## src/rtl/branch_resolve_ctrl.sv

```systemverilog
// Branch resolution controller: tracks fetch-time predictions in order, updates the predictor and flushes on a mispredict.
// Latency: predictor update, flush and redirect are registered one cycle after res_valid; stall_fetch is combinational from count.
// Backpressure: stall_fetch holds fetch while the queue is full. An optional statistics block is built when BRANCH_RESOLVE_STATS_EN is defined.
module branch_resolve_ctrl #(
   parameter int DEPTH        = 4,
   parameter int FLUSH_CYCLES = 2,
   parameter int IDX_W        = 3
) (
   input  logic             CLK,
   input  logic             RST,
   input  logic             PC_en,
   input  logic             fetch_br,
   input  logic [IDX_W-1:0] fetch_index,
   input  logic             fetch_predict,
   input  logic [31:0]      fetch_target,
   input  logic             res_valid,
   input  logic             res_taken,
   input  logic [31:0]      res_target,
   input  logic [31:0]      res_npc,
   output logic             br,
   output logic [IDX_W-1:0] index_update,
   output logic             br_taken,
   output logic [31:0]      br_target_I,
   output logic             flush,
   output logic [31:0]      redirect_pc,
   output logic             stall_fetch,
   output logic             err,
   output logic [15:0]      stat_resolved,
   output logic [15:0]      stat_mispredict
);

   localparam int PW = $clog2(DEPTH);
   localparam int CW = PW + 1;
   localparam int FW = 3;

   typedef struct packed {
      logic [IDX_W-1:0] index;
      logic             predict;
      logic [31:0]      target;
   } entry_t;

   typedef enum logic [0:0] {ST_RUN, ST_FLUSH} state_t;

   state_t          state;
   state_t          state_nxt;
   entry_t          mem [DEPTH];
   logic [PW-1:0]   head;
   logic [PW-1:0]   tail;
   logic [CW-1:0]   count;
   logic [FW-1:0]   fcnt;

   entry_t          head_e;
   logic            in_run;
   logic            full;
   logic            push_req;
   logic            pop;
   logic            mispredict;
   logic            push;
   logic            overflow;
   logic            empty_res;

   assign head_e      = mem[head];
   assign in_run      = (state == ST_RUN);
   assign full        = (count == CW'(DEPTH));
   assign stall_fetch = full;
   assign flush       = (state == ST_FLUSH);
   assign push_req    = PC_en & fetch_br;

   // Resolutions are only accepted in RUN and only against a recorded prediction.
   assign pop        = in_run & res_valid & (count != '0);
   assign empty_res  = in_run & res_valid & (count == '0);
   assign mispredict = pop & ((head_e.predict != res_taken) |
                              (res_taken & head_e.predict & (head_e.target != res_target)));
   // A push on the same cycle as a mispredict is on the wrong path and is dropped.
   // A pop frees a slot, so push-with-pop is legal even when full.
   assign push       = in_run & push_req & ~mispredict & (~full | pop);
   assign overflow   = in_run & push_req & ~mispredict & full & ~pop;

   // State register.
   always_ff @(posedge CLK or posedge RST) begin
      if (RST) state <= ST_RUN;
      else     state <= state_nxt;
   end

   // Next state: enter FLUSH on a mispredict, leave once the hold counter is exhausted.
   always_comb begin
      state_nxt = state;
      case (state)
         ST_RUN:   if (mispredict)   state_nxt = ST_FLUSH;
         ST_FLUSH: if (fcnt == '0)   state_nxt = ST_RUN;
         default:                    state_nxt = ST_RUN;
      endcase
   end

   // Flush hold counter: loaded on mispredict, counts down while flushing.
   always_ff @(posedge CLK or posedge RST) begin
      if (RST)                                fcnt <= '0;
      else if (mispredict)                    fcnt <= FW'(FLUSH_CYCLES - 1);
      else if (state == ST_FLUSH && fcnt != '0) fcnt <= fcnt - 1'b1;
   end

   // Queue pointers and occupancy; a mispredict discards every younger entry.
   always_ff @(posedge CLK or posedge RST) begin
      if (RST) begin
         head  <= '0;
         tail  <= '0;
         count <= '0;
      end else if (mispredict) begin
         head  <= '0;
         tail  <= '0;
         count <= '0;
      end else begin
         if (push) tail <= tail + 1'b1;
         if (pop)  head <= head + 1'b1;
         case ({push, pop})
            2'b10:   count <= count + 1'b1;
            2'b01:   count <= count - 1'b1;
            default: count <= count;
         endcase
      end
   end

   // Entry storage; contents are only meaningful between head and tail, so no reset.
   always_ff @(posedge CLK) begin
      if (push) mem[tail] <= '{index: fetch_index, predict: fetch_predict, target: fetch_target};
   end

   // Predictor update port: one-cycle strobe per resolution, fields held afterwards.
   always_ff @(posedge CLK or posedge RST) begin
      if (RST) begin
         br           <= 1'b0;
         index_update <= '0;
         br_taken     <= 1'b0;
         br_target_I  <= '0;
      end else begin
         br <= pop;
         if (pop) begin
            index_update <= head_e.index;
            br_taken     <= res_taken;
            br_target_I  <= res_target;
         end
      end
   end

   // Redirect PC captured at the mispredict and held through FLUSH.
   always_ff @(posedge CLK or posedge RST) begin
      if (RST)             redirect_pc <= '0;
      else if (mispredict) redirect_pc <= res_taken ? res_target : res_npc;
   end

   // Sticky protocol error: overflow push or resolution with nothing outstanding.
   always_ff @(posedge CLK or posedge RST) begin
      if (RST)                        err <= 1'b0;
      else if (overflow | empty_res)  err <= 1'b1;
   end

`ifdef BRANCH_RESOLVE_STATS_EN
   // Saturating resolution and mispredict counters.
   always_ff @(posedge CLK or posedge RST) begin
      if (RST) begin
         stat_resolved   <= '0;
         stat_mispredict <= '0;
      end else begin
         if (pop && stat_resolved != 16'hFFFF)          stat_resolved   <= stat_resolved + 1'b1;
         if (mispredict && stat_mispredict != 16'hFFFF) stat_mispredict <= stat_mispredict + 1'b1;
      end
   end
`else
   assign stat_resolved   = '0;
   assign stat_mispredict = '0;
`endif

endmodule
```

## config.mk

```make
export PLATFORM = asap7
export DESIGN_NAME = branch_resolve_ctrl
export DESIGN_NICKNAME = d
export VERILOG_FILES = /design/src/rtl/branch_resolve_ctrl.sv
export SDC_FILE = /design/constraint.sdc
export NUM_CORES = 1
export LEC_CHECK = 0
export BUFFER_PORTS_ARGS = -buffer_cell BUFx2_ASAP7_75t_R
export CAP_MARGIN = 20
export CORE_MARGIN = 2.5
export CORE_UTILIZATION = 45
export CORNER = BC
export CTS_CLUSTER_SIZE = 20
export DETAILED_ROUTE_END_ITERATION = 8
export PLACE_DENSITY = 0.67
export SYNTH_ARGS = -nofsm -noshare
export SYNTH_HDL_FRONTEND = slang
export SYNTH_SLANG_ARGS = --single-unit
export TNS_END_PERCENT = 100
```

## constraint.sdc

```tcl
# times in ps, capacitances in fF
create_clock -name CLK -period 410 [get_ports CLK]
set_input_delay 61.5 -clock CLK [delete_from_list [all_inputs] [get_ports CLK]]
set_output_delay 61.5 -clock CLK [all_outputs]
set_load 1 [all_outputs]
```

==> run_results.csv <==
group,metric,value,unit
run_status,status,"finished, final reports clean",
logic_synthesis,ys_types,34,
timing,hold_slack,6.165,ps
route,drtPass1Iterations,4,
flow_run,maxCapViolCount,0,
route,avgViaCountPerCell,7.451,
worst_setup_path,cp.required,478,ps
route,routedWlPerCell,2.663,um
hold_path,hold_path.class,"input port to flop",
worst_setup_path,cp-start-kind,"flop",
worst_setup_path,r2r_setup_slack,11,ps
floorplanning,initial_core_util,45.99,%
worst_setup_path,slowest_delay,42,ps
timing,tightest_slew,172.4,ps
timing,finalCritPeriodShare,97.26,%
logic_synthesis,yosysWarningCount,1,
worst_setup_path,path_cells,"BUFx6f -> BUFx3 -> NAND2x1 -> OA211x2 -> NOR2x1 -> OR5x1 -> OR3x1 -> OR4x1 -> OR3x2 -> BUFx4f -> AO211x2 -> OA21x2",
grt,grt_overflow,0,
finish,stdcell_count,1809,
timing,fin_skew,5.889,ps
floorplanning,design.die.area,641.8,um^2
clock_tree,cts_root_buf,"BUFx4",
floorplanning,dieHeight,25.33,um
placement,dpl-instance-area,201.2,um^2
floorplanning,ios,210,
logic_synthesis,syn_inst,1424,
finish,fillers,2086,
finish,design_area,207.9,um^2
route,drt_iter0_markers,301,
worst_setup_path,crit_arrival,467,ps
worst_setup_path,critical-path-top-delay-family,"simple AND/OR/NAND/NOR gates",
power_and_ir_drop,p_per_area,22670,nW/um^2
power_and_ir_drop,total_power,0.004712,W
clock_tree,path_clk_slew,12,ps
placement,place_congestion,0.5556,
clock_tree,cts_buffers,27,
clock_tree,cts_tree,"done",
route,ant_nets,0,
finish,nets,1748,
route,routed-via-count,13478,
clock_tree,postCtsSetupBuffers,0,
logic_synthesis,dominantRegCellSynth,"DFFHQNx1",
worst_setup_path,worstSetupEndpointType,"flop",
worst_setup_path,path_class,"flop to flop",
placement,place_inst,1758,
power_and_ir_drop,p_leak,121.4,nW
timing,finalSetupTns,0,ps
floorplanning,rows,74,
logic_synthesis,synth_seq_area_share,39.07,%
logic_synthesis,syn_area_per_cell,0.1307,um^2
clock_tree,htreeDepth,1,
timing,fin_crit,398.8,ps
clock_tree,clk_path_buf_depth,3,
clock_tree,cts_sinks,225,
clock_tree,worstSkewPairLatency,74,ps
finish,drive_gt1_share,45.09,%
logic_synthesis,synthArstFlopShare,36.00,%
grt,grt_pass1_wl,7073,um
power_and_ir_drop,ir_drop,5228,uV
placement,port_buffers,177,
grt,grt_max_degree,79,
timing,grt_setup_unrepaired,"no",
route,remaining_drc_errors,0,
grt,grt_usage,8.617,%
finish,n_antenna_cell,0,
worst_setup_path,cp_max_fo,47,
timing,clock.fmax,2508,MHz
worst_setup_path,cpMaxStageDelayCell,"DFFASRHQNx1",
grt,first_global_vias,11824,
route,wl,4817,um
worst_setup_path,critPathBufInv,3,
timing,final_hold_viol_count,0,
timing,drv_slew,0,
placement,place_hpwl,3466,um
timing,setup_viol,0,
logic_synthesis,syn_area,186.1,um^2
floorplanning,core_area,404.6,um^2
logic_synthesis,ys_ff_latch,225,
timing,slew_headroom,46.13,%
floorplanning,die_w,25.33,um
finish,syn2layout_area_growth,11.74,%
## final timing paths
| path | startpoint | to | cells after the start |
|---|---|---|---|
| worst max-delay path | head[0]$_DFFE_PP0P_ | mem[0][16]$_DFFE_PP_ | 12 |
| worst min-delay path | res_target[0] | br_target_I[0]$_DFFE_PP0P_ | 2 |
| min in group asynchronous | RST | err$_DFFE_PP0P_ | 3 |
| max in group asynchronous | RST | br_target_I[8]$_DFFE_PP0P_ | 4 |
| worst max register to register | head[0]$_DFFE_PP0P_ | mem[0][16]$_DFFE_PP_ | 12 |
| worst min register to register | mem[3][6]$_DFFE_PP_ | mem[3][6]$_DFFE_PP_ | 2 |
## registers in the layout, summed over array words and instances, names as in the netlist
| name | count |
|---|---|
| br | 1 |
| tail | 2 |
| err | 1 |
| fcnt | 3 |
| index_update | 3 |
| head | 2 |
| br_taken | 1 |
| redirect_pc | 32 |
| flush | 1 |
| br_target_I | 32 |
| mem | 144 |
| count | 3 |
## where the power goes
group	total, W	leakage (nW)	switching, W	internal, W
clock	0.000675	5.27	0.000299	0.000376
sequential	0.00172	32.1	0.000198	0.00152
combinational	0.00232	83.9	0.00110	0.00122
total	0.00471	121	0.00160	0.00311
## layout make-up
cell class,instances,area (um^2),area share [%]
sequential,225,72.70,34.96
timing repair buffer,225,17.73,8.527
clock buffer,45,6.284,3.022
clock inverter,3,0.1604,0.07714
inverter,236,10.35,4.979
tap,148,4.316,2.076
tie,113,4.943,2.377
multi-input combinational,814,91.43,43.98
## logic make-up after synthesis
family                    share of synthesized area [%]
AOI/OAI and AO/OA                                 33.80
xor gates and xnor gates                          1.638
buffers and inverters                             11.83
DFF                                               39.07
other                                           0.04701
and+or+nand+nor                                   13.61
## cell usage after synthesis, types with 3 or more instances
library cell / n / area [um^2]
OR2x2: 38 / 3.324
OA21x2: 154 / 15.72
AND3x1: 14 / 1.225
XNOR2x2: 11 / 1.764
NOR3x1: 7 / 1.123
BUFx6f: 10 / 1.458
BUFx4f: 3 / 0.3499
OR5x1: 9 / 1.050
OR3x1: 52 / 4.549
AO211x2: 74 / 17.26
AOI21x1: 9 / 1.050
AO21x1: 144 / 12.60
DFFHQNx1: 144 / 41.99
BUFx3: 7 / 0.6124
DFFASRHQNx1: 81 / 30.71
OA211x2: 120 / 14.00
OR4x1: 4 / 0.4082
AO221x1: 4 / 0.5832
INVx1: 235 / 10.28
NOR2x1: 25 / 2.187
BUFx2: 127 / 9.258
AND2x2: 65 / 5.686
OAI21x1: 4 / 0.4666
XOR2x2: 8 / 1.283
NAND2x1: 60 / 5.249
## per-layer routing
metal  vias up  share of wire [%]  global-route usage (%)  routed length [um]
M3         844                 43                   15.69                2085
M1        5071                  -                       -                   -
M2        7416                 40                   20.69                1907
M4         147                 12                   3.213                 596
M5           0                4.7                   2.675                 228
M7           -                  0                       0                   0
M6           0                  0                       0                   0
## timing repair
item | 4_1_cts | 5_1_grt
resized for setup | 0 | 2
hold endpoints to repair | 12 | 2
setup endpoints to repair | 0 | 19
hold buffers | 1 | 2
## through the flow
stage	util, %	setup slack [ps]
floorplan	-	62.90
global placement	49.73	18.14
detailed placement	49.73	14.60
CTS	51.34	15.89
global route	51.39	2.971
finish	51.39	11.24
## placed cells by master (no fill, tap or decap), drive strengths merged, types with 32 or more instances in the layout
cell,n
AND2,65
AO21,144
AO211,74
BUF,270
DFFASRHQN,81
DFFHQN,144
INV,239
NAND2,60
OA21,154
OA211,120
OR2,38
OR3,52
TIEHI,81
TIELO,32
No activity file was read; power rests on OpenSTA's default activity.
